$ cat config.mk
export PLATFORM = ihp-sg13g2
export DESIGN_NAME = branch_resolve_unit
export DESIGN_NICKNAME = d
export VERILOG_FILES = /design/src/rtl/branch_pkg.sv /design/src/rtl/branch_resolve_unit_pred_queue.sv /design/src/rtl/branch_resolve_unit.sv
export SDC_FILE = /design/constraint.sdc
export NUM_CORES = 1
export LEC_CHECK = 0
export ABC_AREA = 1
export ABC_CLOCK_PERIOD_IN_PS = 2600
export BUFFER_PORTS_ARGS = -buffer_cell sg13g2_buf_4
export CORE_UTILIZATION = 39
export CTS_BUF_LIST = sg13g2_buf_16
export CTS_CLUSTER_DIAMETER = 50
export DETAILED_ROUTE_END_ITERATION = 10
export SLEW_MARGIN = 20
export SYNTH_ARGS = -nofsm -noshare
export SYNTH_HDL_FRONTEND = slang
export SYNTH_SLANG_ARGS = --single-unit
$ cat constraint.sdc
create_clock -name i_clk -period 2.6 [get_ports i_clk]
set_input_delay 0.78 -clock i_clk [delete_from_list [all_inputs] [get_ports i_clk]]
set_output_delay 0.78 -clock i_clk [all_outputs]
set_load 0.01 [all_outputs]
$ cat src/rtl/branch_pkg.sv
// Shared constants for the branch resolve unit: opcodes, FSM states and entry field widths.
package branch_pkg;

    localparam logic [6:0] OP_BRANCH = 7'b1100011;
    localparam logic [6:0] OP_JAL    = 7'b1101111;
    localparam logic [6:0] OP_JALR   = 7'b1100111;

    localparam int PC_W     = 32;
    localparam int TAKEN_W  = 1;
    localparam int UPD_PC_W = 8;

    typedef enum logic {
        ST_RUN     = 1'b0,
        ST_RECOVER = 1'b1
    } brState_t;

    // True for every opcode that gets an entry in the prediction queue.
    function automatic logic isControlOp(input logic [6:0] opcode);
        return (opcode == OP_BRANCH) || (opcode == OP_JAL) || (opcode == OP_JALR);
    endfunction

endpackage

$ cat src/rtl/branch_resolve_unit_pred_queue.sv
// Circular FIFO of in-flight predictions; clear wins over push and pop in the same cycle.
module pred_queue #(
    parameter int DEPTH = 4,
    parameter int W     = 8
) (
    input  logic                     i_clk,
    input  logic                     i_rst,
    input  logic                     i_push,
    input  logic                     i_pop,
    input  logic                     i_clear,
    input  logic [W-1:0]             i_data,
    output logic [W-1:0]             o_head,
    output logic [$clog2(DEPTH):0]   o_count
);

    localparam int PTR_W = $clog2(DEPTH);
    localparam int CNT_W = PTR_W + 1;

    logic [W-1:0]     r_mem [DEPTH];
    logic [PTR_W-1:0] r_wrPtr;
    logic [PTR_W-1:0] r_rdPtr;
    logic [CNT_W-1:0] r_count;

    always_ff @(posedge i_clk) begin
        if (i_rst) begin
            r_wrPtr <= '0;
            r_rdPtr <= '0;
            r_count <= '0;
        end else if (i_clear) begin
            r_wrPtr <= '0;
            r_rdPtr <= '0;
            r_count <= '0;
        end else begin
            if (i_push) begin
                r_wrPtr <= r_wrPtr + PTR_W'(1);
            end
            if (i_pop) begin
                r_rdPtr <= r_rdPtr + PTR_W'(1);
            end
            if (i_push && !i_pop) begin
                r_count <= r_count + CNT_W'(1);
            end else if (!i_push && i_pop) begin
                r_count <= r_count - CNT_W'(1);
            end
        end
    end

    // Storage carries no reset; the count alone decides which slots are live.
    always_ff @(posedge i_clk) begin
        if (i_push && !i_clear) begin
            r_mem[r_wrPtr] <= i_data;
        end
    end

    assign o_head  = r_mem[r_rdPtr];
    assign o_count = r_count;

endmodule

$ cat src/rtl/branch_resolve_unit.sv
// Compares each resolved control instruction with its queued gshare prediction,
// flushes and redirects on a mispredict, and feeds the outcome back to the predictor.
module branch_resolve_unit
    import branch_pkg::*;
#(
    parameter int DEPTH     = 4,
    parameter int GHR_W     = 8,
    parameter int FLUSH_CYC = 2,
    parameter int CNT_W     = 32
) (
    input  logic                i_clk,
    input  logic                i_rst,
    input  logic                i_enq_valid,
    output logic                o_enq_ready,
    input  logic [PC_W-1:0]     i_enq_pc,
    input  logic                i_enq_pred_taken,
    input  logic [PC_W-1:0]     i_enq_pred_target,
    input  logic [GHR_W-1:0]    i_enq_ghr,
    input  logic                i_res_valid,
    input  logic                i_res_taken,
    input  logic [PC_W-1:0]     i_res_target,
    output logic                o_flush,
    output logic [PC_W-1:0]     o_redirect_pc,
    output logic                o_upd_valid,
    output logic [UPD_PC_W-1:0] o_upd_pc,
    output logic                o_upd_taken,
    output logic [GHR_W-1:0]    o_upd_ghr,
    output logic [CNT_W-1:0]    o_resolved_cnt,
    output logic [CNT_W-1:0]    o_mispred_cnt,
    output logic                o_err_underflow
);

    localparam int ENTRY_W = PC_W + TAKEN_W + PC_W + GHR_W;
    localparam int QCNT_W  = $clog2(DEPTH) + 1;
    localparam int RCNT_W  = $clog2(FLUSH_CYC + 1);

    brState_t            r_state;
    brState_t            w_stateNext;
    logic [RCNT_W-1:0]   r_cnt;
    logic [RCNT_W-1:0]   w_cntNext;

    logic [ENTRY_W-1:0]  w_enqEntry;
    logic [ENTRY_W-1:0]  w_headEntry;
    logic [QCNT_W-1:0]   w_count;
    logic [PC_W-1:0]     w_headPc;
    logic                w_headTaken;
    logic [PC_W-1:0]     w_headTarget;
    logic [GHR_W-1:0]    w_headGhr;

    logic                w_isRun;
    logic                w_push;
    logic                w_resolve;
    logic                w_underflow;
    logic                w_mispredict;
    logic                w_squash;

    logic                r_flush;
    logic [PC_W-1:0]     r_redirectPc;
    logic                r_updValid;
    logic [UPD_PC_W-1:0] r_updPc;
    logic                r_updTaken;
    logic [GHR_W-1:0]    r_updGhr;
    logic [CNT_W-1:0]    r_resolvedCnt;
    logic [CNT_W-1:0]    r_mispredCnt;
    logic                r_errUnderflow;

    assign w_enqEntry   = {i_enq_pc, i_enq_pred_taken, i_enq_pred_target, i_enq_ghr};
    assign w_headPc     = w_headEntry[ENTRY_W-1 -: PC_W];
    assign w_headTaken  = w_headEntry[PC_W+GHR_W];
    assign w_headTarget = w_headEntry[PC_W+GHR_W-1 -: PC_W];
    assign w_headGhr    = w_headEntry[GHR_W-1:0];

    assign w_isRun      = (r_state == ST_RUN);
    assign o_enq_ready  = (w_count != QCNT_W'(DEPTH)) && w_isRun;
    assign w_push       = i_enq_valid && o_enq_ready;
    assign w_resolve    = w_isRun && i_res_valid && (w_count != '0);
    assign w_underflow  = w_isRun && i_res_valid && (w_count == '0);
    assign w_mispredict = (i_res_taken != w_headTaken) ||
                          (i_res_taken && w_headTaken && (i_res_target != w_headTarget));
    assign w_squash     = w_resolve && w_mispredict;

    pred_queue #(
        .DEPTH (DEPTH),
        .W     (ENTRY_W)
    ) u_predQueue (
        .i_clk   (i_clk),
        .i_rst   (i_rst),
        .i_push  (w_push),
        .i_pop   (w_resolve),
        .i_clear (w_squash),
        .i_data  (w_enqEntry),
        .o_head  (w_headEntry),
        .o_count (w_count)
    );

    always_ff @(posedge i_clk) begin
        if (i_rst) begin
            r_state <= ST_RUN;
            r_cnt   <= '0;
        end else begin
            r_state <= w_stateNext;
            r_cnt   <= w_cntNext;
        end
    end

    // Leaving RECOVER on the decrement that reaches zero keeps enq_ready low for exactly FLUSH_CYC cycles.
    always_comb begin
        w_stateNext = r_state;
        w_cntNext   = r_cnt;
        case (r_state)
            ST_RUN: begin
                if (w_squash) begin
                    w_stateNext = ST_RECOVER;
                    w_cntNext   = RCNT_W'(FLUSH_CYC);
                end
            end
            ST_RECOVER: begin
                if (r_cnt <= RCNT_W'(1)) begin
                    w_stateNext = ST_RUN;
                    w_cntNext   = '0;
                end else begin
                    w_cntNext   = r_cnt - RCNT_W'(1);
                end
            end
            default: begin
                w_stateNext = ST_RUN;
                w_cntNext   = '0;
            end
        endcase
    end

    always_ff @(posedge i_clk) begin
        if (i_rst) begin
            r_flush        <= 1'b0;
            r_redirectPc   <= '0;
            r_updValid     <= 1'b0;
            r_updPc        <= '0;
            r_updTaken     <= 1'b0;
            r_updGhr       <= '0;
            r_resolvedCnt  <= '0;
            r_mispredCnt   <= '0;
            r_errUnderflow <= 1'b0;
        end else begin
            r_flush    <= w_squash;
            r_updValid <= w_resolve;
            if (w_resolve) begin
                r_updPc    <= w_headPc[UPD_PC_W-1:0];
                r_updTaken <= i_res_taken;
                r_updGhr   <= w_headGhr;
                if (r_resolvedCnt != '1) begin
                    r_resolvedCnt <= r_resolvedCnt + CNT_W'(1);
                end
            end
            if (w_squash) begin
                r_redirectPc <= i_res_taken ? i_res_target : (w_headPc + PC_W'(4));
                if (r_mispredCnt != '1) begin
                    r_mispredCnt <= r_mispredCnt + CNT_W'(1);
                end
            end
            if (w_underflow) begin
                r_errUnderflow <= 1'b1;
            end
        end
    end

    assign o_flush         = r_flush;
    assign o_redirect_pc   = r_redirectPc;
    assign o_upd_valid     = r_updValid;
    assign o_upd_pc        = r_updPc;
    assign o_upd_taken     = r_updTaken;
    assign o_upd_ghr       = r_updGhr;
    assign o_resolved_cnt  = r_resolvedCnt;
    assign o_mispred_cnt   = r_mispredCnt;
    assign o_err_underflow = r_errUnderflow;

endmodule

==> metrics.yaml, run 1 <==
run_status:
  outcome: "complete, but fails checks"
  violations: "max-fanout violations"
logic_synthesis:
  synth.most_common_cell: "nand2_1"
  syn_area_um2: 37000
  synth_area_leaders: "dfrbpq_1, o21ai_1, nand2_1, a21oi_1, inv_1"
  ys_seq_area_share_pct: 55.6
  synthCells: 2330
  yosys_most_used_dff: "dfrbpq_1"
  synthTopCellsByCount: "nand2_1, dfrbpq_1, o21ai_1"
  synth_cell_type_count: 35
  ys_warn_count: 1
  synth_top_area_share_pct: 55.6
  avgSynthCellArea_um2: 15.9
  synth_seq_cells: 420
  synth_top_area_cell: "dfrbpq_1"
critical_path:
  slowest_delay_ns: 0.21
  ff2ff_path_depth: 19
  critPathMaxFanout: 7
  arrival_ns: 2.74
  path_common_cell: "nor3_2"
  setup.worst_path.end_class: "flop"
  path_class: "flop to flop"
  reg2reg_slack_ns: 0.08
  start_kind: "flop"
  slowest_stage: "nand4_1"
  cp_data_required_time_ns: 2.82
  worstPathCellList: "buf_8, inv_16, buf_4, nand2_2, nand3_1, and2_2, nand4_1, nor3_2, nand4_1, buf_4, nor3_2, nand4_1, nor3_2, nand3_1, nor3_2, a21oi_1, nand3b_1, nand3_1, nand2_2"
  reg2reg_to: "o_redirect_pc[28]$_SDFFE_PP0P_"
grt:
  antenna_found_initial: 0
  grt_pass1_vias: 18072
  grt_usage_pct: 9.50
  grt_pass1_wl_mm: 129
  gr-total-overflow: 0
  grt_start_max_net_pins: 17
clocking:
  clk_pin_slew_worst_paths_ns: 0.02
  cts_tree: "built"
  cts_max_level: 4
  cts.path.max_buffers: 3
  clock_tree.root_cell: "buf_16"
  clkLatencyLatePin_ns: 0.34
  clock_sinks: 420
  cts_inserted_buffers: 88
detailed_routing:
  antenna_left: 0
  viasPerCell: 5.49
  num_vias: 17878
  wl_per_cell_um: 26.5
  drt-total-wl_mm: 86.3
  dr.pass1.iters: 4
  drt_iter0_drc: 1132
  drc: 0
pwr:
  p_int_uw: 20200
  power_density_nw_per_um2: 535
  power.share.clock_pct: 30.9
  seq_power_share_pct: 47.8
  p_leak_uw: 3.10
  comb_power_share_pct: 21.3
  netSwitchingFraction_pct: 24.8
  vdd_drop_max_uv: 10100
  netSwitchingPower_uw: 6660
hold_path:
  holdPathStages: 2
  min_to: "u_predQueue.r_mem[1][3]$_DFFE_PP_"
  hp-class: "flop to flop"
  min_from: "u_predQueue.r_mem[1][3]$_DFFE_PP_"
sta:
  relSlewSlack_pct: 88.1
  finClkSkew_ns: 0.0105
  holdWs_ns: 0.286
  worst_slew_pin_slew_ns: 0.298
  fmax_mhz: 397
  finalHoldViolations: 0
  layout_setup_ws_ns: 0.0780
  fin_crit_sh_pct: 97.0
  drv_fanout: 1
  rsz0062_at_grt: "true"
  drv_slew: 0
  fin_crit_ns: 2.52
  setup_violations: 0
placement:
  hpwlAfterDp_mm: 69.2
  gp_congestion: 0.497
  place_ws_ns: -0.223
  port_buffers: 226
  place_area_um2: 44900
floorplanning:
  die_w_um: 343
  die_area_um2: 118000
  num_io_pins: 227
  dieHeight_um: 343
  taps: 0
  start_util_pct: 39.3
  coreArea_um2: 94200
  core.rowCount: 81
finish:
  drive_above_1_share_pct: 17.7
  final_area_um2: 50200
  nNetsFinal: 3310
  fill_cells: 5256
  multi_input_area_um2: 13700
  n_antenna_cell: 0
  ff_latch_area_um2: 20600
  area_growth_pct: 35.7
run:
  cap_violations: 0
-- routing by layer --
layer	share of wire [%]	vias up	wire length, µm	track usage [%]
Metal1	-	9397	-	-
Metal2	51	8057	44300	23.0
Metal3	44	420	38100	15.2
Metal4	4.5	4	3920	0.534
Metal5	0.012	-	10	0
-- kinds of logic (layout without fill, tap and decap cells) --
logic type | count (synthesis) | after routing | share of synthesized area, %
xor gates and xnor gates | 39 | 39 | 1.53
and+or+nand+nor | 848 | 848 | 18.4
muxes | 9 | 9 | 0.441
other | 1 | 420 | 0.0196
DFF | 420 | 420 | 55.6
AOI/OAI and AO/OA | 642 | 642 | 16.3
buffers and inverters | 371 | 877 | 7.68
-- timing repair --
item,in CTS,in global routing
hold buffers,0,0
endpoints found under the setup margin,31,184
resized for setup,16,38
pin swaps,0,20
setup buffers,0,8
-- worst max-delay path, delay by kind of cell (launching register included) --
family	cells	cell delay, ns
simple gates	14	1.77
compound gates	1	0.11
buf+inv	4	0.35
flops	1	0.18
-- layout make-up --
| class | count | share of cell area (%) |
|---|---|---|
| Multi-Input combinational cell | 1538 | 27.3 |
| Tie cell | 420 | 6.07 |
| Clock buffer | 102 | 9.21 |
| Clock inverter | 43 | 0.715 |
| Timing Repair Buffer | 518 | 13.3 |
| Sequential cell | 420 | 41.0 |
| Inverter | 214 | 2.41 |
-- registers in the layout (all words and copies together) (netlist names), 3 cells and up, named ones only --
register	flops
u_predQueue.r_mem	292
o_mispred_cnt	32
o_redirect_pc	32
o_resolved_cnt	32
o_upd_ghr	8
o_upd_pc	8
u_predQueue.o_count	3
-- how the worst max path moves through the flow --
stage	to	slack (ns)
floorplan	o_redirect_pc[29]$_SDFFE_PP0P_	0.27
global placement	u_predQueue.r_mem[2][54]$_DFFE_PP_	0.006
detailed placement	u_predQueue.r_mem[2][4]$_DFFE_PP_	-0.22
CTS	u_predQueue.r_mem[2][4]$_DFFE_PP_	0.002
global route	o_redirect_pc[28]$_SDFFE_PP0P_	-0.1
finish	o_redirect_pc[28]$_SDFFE_PP0P_	0.08
-- power groups by stage --
stage                     registers, µW  logic [µW]  clock network [µW]
final                             12900        5720                8300
after CTS                         12900        5600                8360
after detailed placement          12900        5510                   0
after floorplan                   12600        3520                   0
after global placement            12900        5370                   0
after global routing              13000        6390                8650
-- through the flow --
| step | setup TNS, ns | util, % | power [µW] | cells |
|---|---|---|---|---|
| after floorplan | 0 | - | 16100 | 2749 |
| after global placement | 0 | 47.6 | 18200 | 3099 |
| after detailed placement | -3.85 | 47.7 | 18400 | 3102 |
| after CTS | 0 | 53.0 | 26800 | 3247 |
| after global routing | -0.391 | 53.3 | 28000 | 3255 |
| final | 0 | 53.3 | 26900 | 3255 |
-- cells in the final DEF (no fill, tap or decap), types with 9 or more instances in the layout --
| cell | instances |
|---|---|
| buf_2 | 47 |
| inv_4 | 19 |
| nor2_1 | 133 |
| nor3_1 | 80 |
| nand2b_1 | 13 |
| tiehi | 420 |
| nand2_2 | 26 |
| inv_1 | 222 |
| nor3_2 | 9 |
| inv_2 | 14 |
| buf_1 | 142 |
| xor2_1 | 21 |
| nand2_1 | 452 |
| nand3_1 | 57 |
| nor2b_1 | 21 |
| a21oi_1 | 172 |
| buf_4 | 288 |
| buf_8 | 38 |
| nor2b_2 | 10 |
| a21oi_2 | 9 |
| dfrbpq_1 | 419 |
| buf_16 | 105 |
| nand4_1 | 13 |
| xnor2_1 | 18 |
| mux2_1 | 9 |
| a21o_1 | 45 |
| a22oi_1 | 20 |
| o21ai_1 | 394 |
Power figures use the tool's default switching activity.
==> inputs of run 2 (changes only) <==
--- a/config.mk
+++ b/config.mk
@@ -6,12 +6,13 @@
 export NUM_CORES = 1
 export LEC_CHECK = 0
 export ABC_AREA = 1
-export ABC_CLOCK_PERIOD_IN_PS = 2600
-export BUFFER_PORTS_ARGS = -buffer_cell sg13g2_buf_4
+export ABC_CLOCK_PERIOD_IN_PS = 2400
+export BUFFER_PORTS_ARGS = -buffer_cell sg13g2_buf_2
 export CORE_UTILIZATION = 39
 export CTS_BUF_LIST = sg13g2_buf_16
 export CTS_CLUSTER_DIAMETER = 50
 export DETAILED_ROUTE_END_ITERATION = 10
+export HOLD_SLACK_MARGIN = 0.06
 export SLEW_MARGIN = 20
 export SYNTH_ARGS = -nofsm -noshare
 export SYNTH_HDL_FRONTEND = slang
==> constraint.sdc (replaced) <==
create_clock -name i_clk -period 2.4 [get_ports i_clk]
set_input_delay 0.72 -clock i_clk [delete_from_list [all_inputs] [get_ports i_clk]]
set_output_delay 0.72 -clock i_clk [all_outputs]
set_load 0.01 [all_outputs]
==> run 2 against run 1 <==
Effect of this change:
- the run ends with max-fanout violations, negative setup slack unresolved
- global-route usage is 0.25 points higher
- design area is 1.8% higher
- utilization is 0.97 points higher
- clock power is 9.4% higher
- setup slack worse by 0.16 ns
- routed wire length is 4.3% higher
- critical path depth is 2 higher
- combinational power is 21% higher
- critical endpoint is now o_redirect_pc[31]$_SDFFE_PP0P_
- largest cell class unchanged
- highest routed layer unchanged
==> metrics.yaml, run 2 (synthesized netlist as in run 1, its figures left out) <==
run_status:
  outcome: "complete, but fails checks"  # unchanged
  violations: "max-fanout violations, negative setup slack"  # was max-fanout violations
sta:
  finClkSkew_ns: 0.00908  # was 0.0105 ns
  finalSetupTns_ns: -0.613  # was 0 ns
  relSlewSlack_pct: 90.4  # was 88.1%
  fin_crit_ns: 2.48  # was 2.52 ns
  fmax_mhz: 403  # was 397 MHz
  layout_setup_ws_ns: -0.0818  # was 0.0780 ns
  finalHoldViolations: 0  # unchanged
  rsz0062_at_grt: "true"  # unchanged
  drv_slew: 0  # unchanged
  setup_violations: 23  # was 0
  holdWs_ns: 0.281  # was 0.286 ns
  worst_slew_pin_slew_ns: 0.241  # was 0.298 ns
  fin_crit_sh_pct: 103  # was 97.0%
  drv_fanout: 1  # unchanged
detailed_routing:
  wl_metal2_mm: 47.3  # was 44.3 mm
  dr.pass1.iters: 4  # unchanged
  viasPerCell: 5.48  # was 5.49
  drt-total-wl_mm: 90.0  # was 86.3 mm
  num_vias: 18680  # was 17878
  drc: 0  # unchanged
  dr.max_layer_used: "Metal5"  # unchanged
  wl_per_cell_um: 26.4  # was 26.5 µm
  antenna_left: 0  # unchanged
  drt_iter0_drc: 1146  # was 1132
  metal4WireLength_mm: 4.01  # was 3.92 mm
  wl_metal3_mm: 38.7  # was 38.1 mm
pwr:
  p_leak_uw: 3.05  # was 3.10 µW
  power_density_nw_per_um2: 585  # was 535 nW/µm²
  vdd_drop_max_uv: 12600  # was 10100 µV
finish:
  layout_commonest_cell: "nand2_1"  # unchanged
  most-common-layout-cells: "nand2_1, tiehi, dfrbpq_1"  # unchanged
  nNetsFinal: 3470  # was 3310
  final_util_pct: 54.3  # was 53.3%
  drive_above_1_share_pct: 19.7  # was 17.7%
  n_antenna_cell: 0  # unchanged
  area_growth_pct: 38.2  # was 35.7%
  largest_reg_flops: 292  # unchanged
  top_register: "u_predQueue.r_mem"  # unchanged
hold_path:
  hp-class: "flop to flop"  # unchanged
  min_from: "u_predQueue.r_mem[3][4]$_DFFE_PP_"  # was u_predQueue.r_mem[1][3]$_DFFE_PP_
  holdPathStages: 2  # unchanged
  min_to: "u_predQueue.r_mem[3][4]$_DFFE_PP_"  # was u_predQueue.r_mem[1][3]$_DFFE_PP_
floorplanning:
  die_w_um: 343  # unchanged
  core.rowCount: 81  # unchanged
  coreArea_um2: 94200  # unchanged
  dieHeight_um: 343  # unchanged
  start_util_pct: 39.3  # unchanged
  taps: 0  # unchanged
  die_area_um2: 118000  # unchanged
  num_io_pins: 227  # unchanged
critical_path:
  cp_data_required_time_ns: 2.61  # was 2.82 ns
  worstPathCellList: "buf_8, inv_16, buf_16, nand2_2, nand3_1, nand2_2, nor2_2, nand4_1, nor3_2, nand4_1, nor3_2, nand4_1, buf_2, nor3_2, nand4_1, nor3_2, buf_1, nand4_1, nand3_1, nand2_1, nand2_2"  # was buf_8, inv_16, buf_4, nand2_2, nand3_1, and2_2, nand4_1, nor3_2, nand4_1, buf_4, nor3_2, nand4_1, nor3_2, nand3_1, nor3_2, a21oi_1, nand3b_1, nand3_1, nand2_2
  start_kind: "flop"  # unchanged
  critPathMaxFanout: 8  # was 7
  slowest_stage: "dfrbpq_2"  # was nand4_1
  arrival_ns: 2.69  # was 2.74 ns
  path_common_cell: "nand4_1"  # was nor3_2
  path_class: "flop to flop"  # unchanged
  setup.worst_path.end_class: "flop"  # unchanged
  ff2ff_path_depth: 21  # was 19
  reg2reg_to: "o_redirect_pc[31]$_SDFFE_PP0P_"  # was o_redirect_pc[28]$_SDFFE_PP0P_
  slowest_delay_ns: 0.20  # was 0.21 ns
  reg2reg_slack_ns: -0.08  # was 0.08 ns
run:
  cap_violations: 0  # unchanged
grt:
  antenna_found_initial: 0  # unchanged
  grt_pass1_vias: 18932  # was 18072
  gr-total-overflow: 0  # unchanged
  grt_usage_pct: 9.75  # was 9.50%
  grt_start_max_net_pins: 17  # unchanged
  grt_pass1_wl_mm: 134  # was 129 mm
placement:
  port_buffers: 226  # unchanged
  place_ws_ns: -0.106  # was -0.223 ns
  hpwlAfterDp_mm: 69.6  # was 69.2 mm
  gp_congestion: 0.553  # was 0.497
clocking:
  cts_max_level: 4  # unchanged
  clock_sinks: 420  # unchanged
  clkLatencyLatePin_ns: 0.33  # was 0.34 ns
  clk_pin_slew_worst_paths_ns: 0.02  # about the same
  cts.path.max_buffers: 3  # unchanged
  cts_inserted_buffers: 88  # unchanged
  clock_tree.root_cell: "buf_16"  # unchanged
  cts_tree: "built"  # unchanged
-- run 2: cell count changes in the layout (fill, tap and decap cells not counted), sizes merged --
cell	previous run	this run
inv	257	251
buf	620	782
-- run 2: cell type report --
class,instances,area [µm²]
Fill cell,5196,43100
Sequential cell,420,20600
Multi-Input combinational cell,1538,13900
Timing Repair Buffer,678,7320
Clock buffer,104,4720
Tie cell,420,3050
Inverter,214,1210
Clock inverter,37,310
-- run 2: power breakdown --
group	total [µW]	switching (µW)	internal, µW
clock network	9080	2700	6380
logic	6930	3820	3120
registers	13900	937	13000
total	29900	7460	22400
-- run 2: timing repair --
action | 4_1_cts | 5_1_grt
resized for setup | 25 | 145
hold buffers | 0 | 0
pin swaps | 9 | 41
setup buffers | 95 | 31
endpoints found under the setup margin | 333 | 385
-- run 2: worst max-delay path: cells and delay by family (launching register included) --
family / cells / cell delay [ns]
and+or+nand+nor: 16 / 1.72
DFF: 1 / 0.20
buffers and inverters: 5 / 0.43
-- run 2: metrics by stage --
stage,cells,power (µW),area [µm²]
after floorplan,2749,17400,40100
after global placement,3183,19900,44500
after detailed placement,3183,20100,44500
after CTS,3418,29500,50300
after global routing,3411,31200,51100
final,3411,29900,51100
-- run 2: worst max-delay path by stage --
| stage | to | slack, ns | cells after the start |
|---|---|---|---|
| floorplan | o_redirect_pc[29]$_SDFFE_PP0P_ | 0.07 | 24 |
| global placement | u_predQueue.r_mem[1][24]$_DFFE_PP_ | -0.08 | 18 |
| detailed placement | u_predQueue.r_mem[2][72]$_DFFE_PP_ | -0.11 | 18 |
| CTS | o_redirect_pc[28]$_SDFFE_PP0P_ | -0.008 | 21 |
| global route | o_mispred_cnt[28]$_SDFFE_PP0P_ | -0.29 | 26 |
| finish | o_redirect_pc[31]$_SDFFE_PP0P_ | -0.08 | 21 |
-- run 2: routing by layer --
| metal | GRT usage, % | up-vias |
|---|---|---|
| Metal5 | 0 | - |
| Metal4 | 0.685 | 8 |
| Metal3 | 15.2 | 459 |
| Metal2 | 23.9 | 8505 |
| Metal1 | - | 9708 |
==> inputs of run 3 (changes only) <==
--- a/config.mk
+++ b/config.mk
@@ -8,7 +8,7 @@
 export ABC_AREA = 1
 export ABC_CLOCK_PERIOD_IN_PS = 2400
 export BUFFER_PORTS_ARGS = -buffer_cell sg13g2_buf_2
-export CORE_UTILIZATION = 39
+export CORE_UTILIZATION = 35
 export CTS_BUF_LIST = sg13g2_buf_16
 export CTS_CLUSTER_DIAMETER = 50
 export DETAILED_ROUTE_END_ITERATION = 10
==> run 3 against run 2 <==
Effect of this change:
- the flow still finishes with violations (max-fanout violations, negative setup slack)
- critical path depth grew 1
- combinational power shrank 5.8%
- final cell count shrank 1.5%
- non-clock buffer count shrank 53
- sequential share of layout area grew 0.75 points
- sequential cell count is the same
- largest power group unchanged
==> metrics.yaml, run 3 (synthesized netlist as in run 1, its figures left out) <==
run_status:
  outcome: "complete, but fails checks"  # unchanged
  violations: "max-fanout violations, negative setup slack"  # unchanged
critical_path:
  cp_data_required_time_ns: 2.61  # about the same
  slowest_delay_ns: 0.24  # was 0.20 ns
  critPathMaxFanout: 8  # unchanged
  worstPathCellList: "buf_16, inv_16, buf_16, nand2_2, nand3_1, nand2_2, nor2_2, nand4_1, nor3_2, nand4_1, nor3_2, nand4_1, nor3_2, nand3_1, nor3_2, buf_8, nand2_2, xor2_1, nand2_2, nand2_2, nand2_2, nand2_2"  # was buf_8, inv_16, buf_16, nand2_2, nand3_1, nand2_2, nor2_2, nand4_1, nor3_2, nand4_1, nor3_2, nand4_1, buf_2, nor3_2, nand4_1, nor3_2, buf_1, nand4_1, nand3_1, nand2_1, nand2_2
  path_class: "flop to flop"  # unchanged
  setup.worst_path.end_class: "flop"  # unchanged
  path_common_cell: "nand2_2"  # was nand4_1
  arrival_ns: 2.83  # was 2.69 ns
  slowest_stage: "nand4_1"  # was dfrbpq_2
  start_kind: "flop"  # unchanged
pwr:
  finalPower_uw: 29400  # was 29900 µW
  p_leak_uw: 3.72  # was 3.05 µW
  vdd_drop_max_uv: 20200  # was 12600 µV
  power_density_nw_per_um2: 585  # about the same
hold_path:
  min_from: "u_predQueue.r_mem[2][12]$_DFFE_PP_"  # was u_predQueue.r_mem[3][4]$_DFFE_PP_
  hp-class: "flop to flop"  # unchanged
sta:
  holdWs_ns: 0.283  # was 0.281 ns
  layout_setup_ws_ns: -0.219  # was -0.0818 ns
  fin_crit_ns: 2.62  # was 2.48 ns
  drv_fanout: 1  # unchanged
  fin_crit_sh_pct: 109  # was 103%
  relSlewSlack_pct: 90.1  # was 90.4%
  fmax_mhz: 382  # was 403 MHz
  drv_slew: 0  # unchanged
  setup_violations: 151  # was 23
  worst_slew_pin_slew_ns: 0.249  # was 0.241 ns
  finClkSkew_ns: 0.0149  # was 0.00908 ns
  finalHoldViolations: 0  # unchanged
  rsz0062_at_grt: "true"  # unchanged
finish:
  layout_commonest_cell: "nand2_1"  # unchanged
  layout.cells.non_filler: 3359  # was 3411
  top_register: "u_predQueue.r_mem"  # unchanged
  n_antenna_cell: 0  # unchanged
  nNetsFinal: 3416  # was 3470
  drive_above_1_share_pct: 18.6  # was 19.7%
  largest_reg_flops: 292  # unchanged
  area_growth_pct: 35.6  # was 38.2%
  most-common-layout-cells: "nand2_1, tiehi, dfrbpq_1"  # unchanged
grt:
  grt_start_max_net_pins: 17  # unchanged
  grt_usage_pct: 8.43  # was 9.75%
  gr-total-overflow: 0  # unchanged
  grt_pass1_vias: 18081  # was 18932
  antenna_found_initial: 0  # unchanged
  grt_pass1_wl_mm: 128  # was 134 mm
floorplanning:
  die_w_um: 360  # was 343 µm
  core.rowCount: 85  # was 81
  num_io_pins: 227  # unchanged
  die_area_um2: 130000  # was 118000 µm²
  coreArea_um2: 104000  # was 94200 µm²
  dieHeight_um: 360  # was 343 µm
  taps: 0  # unchanged
  start_util_pct: 35.5  # was 39.3%
detailed_routing:
  drt-total-wl_mm: 85.4  # was 90.0 mm
  drc: 0  # unchanged
  wl_metal2_mm: 38.6  # was 47.3 mm
  num_vias: 17501  # was 18680
  dr.pass1.iters: 5  # was 4
  metal4WireLength_mm: 1.51  # was 4.01 mm
  drt_iter0_drc: 797  # was 1146
  wl_per_cell_um: 25.4  # was 26.4 µm
  wl_metal3_mm: 45.3  # was 38.7 mm
  antenna_left: 0  # unchanged
  viasPerCell: 5.21  # was 5.48
placement:
  hpwlAfterDp_mm: 67.8  # was 69.6 mm
  place_ws_ns: -0.334  # was -0.106 ns
  port_buffers: 226  # unchanged
  dp_cells: 3190  # was 3183
  gp_congestion: 0.568  # was 0.553
clocking:
  cts_max_level: 4  # unchanged
  cts_inserted_buffers: 87  # was 88
  clock_tree.root_cell: "buf_16"  # unchanged
  clk_pin_slew_worst_paths_ns: 0.02  # about the same
  clkLatencyLatePin_ns: 0.33  # about the same
  cts_tree: "built"  # unchanged
  cts.path.max_buffers: 3  # unchanged
  clock_sinks: 420  # unchanged
run:
  cap_violations: 0  # unchanged
[run 3: cell count changes in the layout (fill, tap and decap cells not counted), sizes merged]
| cell | previous run | this run |
|---|---|---|
| buf | 782 | 727 |
| inv | 251 | 254 |
[run 3: area by class of cell]
type	instances	area (µm²)
Timing Repair Buffer	625	6590
Inverter	214	1220
Tie cell	420	3050
Clock inverter	40	337
Sequential cell	420	20600
Clock buffer	102	4630
Multi-Input combinational cell	1538	13800
Fill cell	6044	54100
[run 3: worst max-delay path, delay by kind of cell (launching register included)]
kind	cells	cell delay [ns]
AND/OR/NAND/NOR	17	1.89
flip-flops	1	0.20
XOR/XNOR	1	0.12
buffers and inverters	4	0.30
[run 3: worst paths after layout]
check / end / slack [ns] / cells after the start
max reg2reg: o_redirect_pc[29]$_SDFFE_PP0P_ / -0.22 / 22
min: u_predQueue.r_mem[2][12]$_DFFE_PP_ / 0.28 / 2
max: o_redirect_pc[29]$_SDFFE_PP0P_ / -0.22 / 22
min reg2reg: u_predQueue.r_mem[2][12]$_DFFE_PP_ / 0.28 / 2
[run 3: per-stage QoR]
step / setup TNS (ns) / utilization (%) / area, µm²
after floorplan: 0 / - / 40100
after global placement: -33.39 / 42.8 / 44600
after detailed placement: -59.53 / 42.8 / 44600
after CTS: -0.0735 / 47.7 / 49800
after global routing: -39.93 / 48.1 / 50200
final: -4.06 / 48.1 / 50200
[run 3: routing by layer]
layer   GRT usage (%)  up-vias  share of wire (%)
Metal4         0.0776        0                1.8
Metal2           17.2     7683                 45
Metal1              -     9598                  -
Metal5              0        -                  0
Metal3           16.4      220                 53
[run 3: what timing repair did]
action / in CTS / in global routing
hold buffers: 0 / 0
pin swaps: 5 / 12
setup buffers: 9 / 26
endpoints found under the hold margin: 0 / 0
endpoints found under the setup margin: 353 / 361
resized for setup: 22 / 58
[run 3: power by group]
group          switching, µW  internal (µW)  total, µW
Sequential               880          12900      13800
Clock                   2720           6270       8990
Combinational           3670           2860       6530
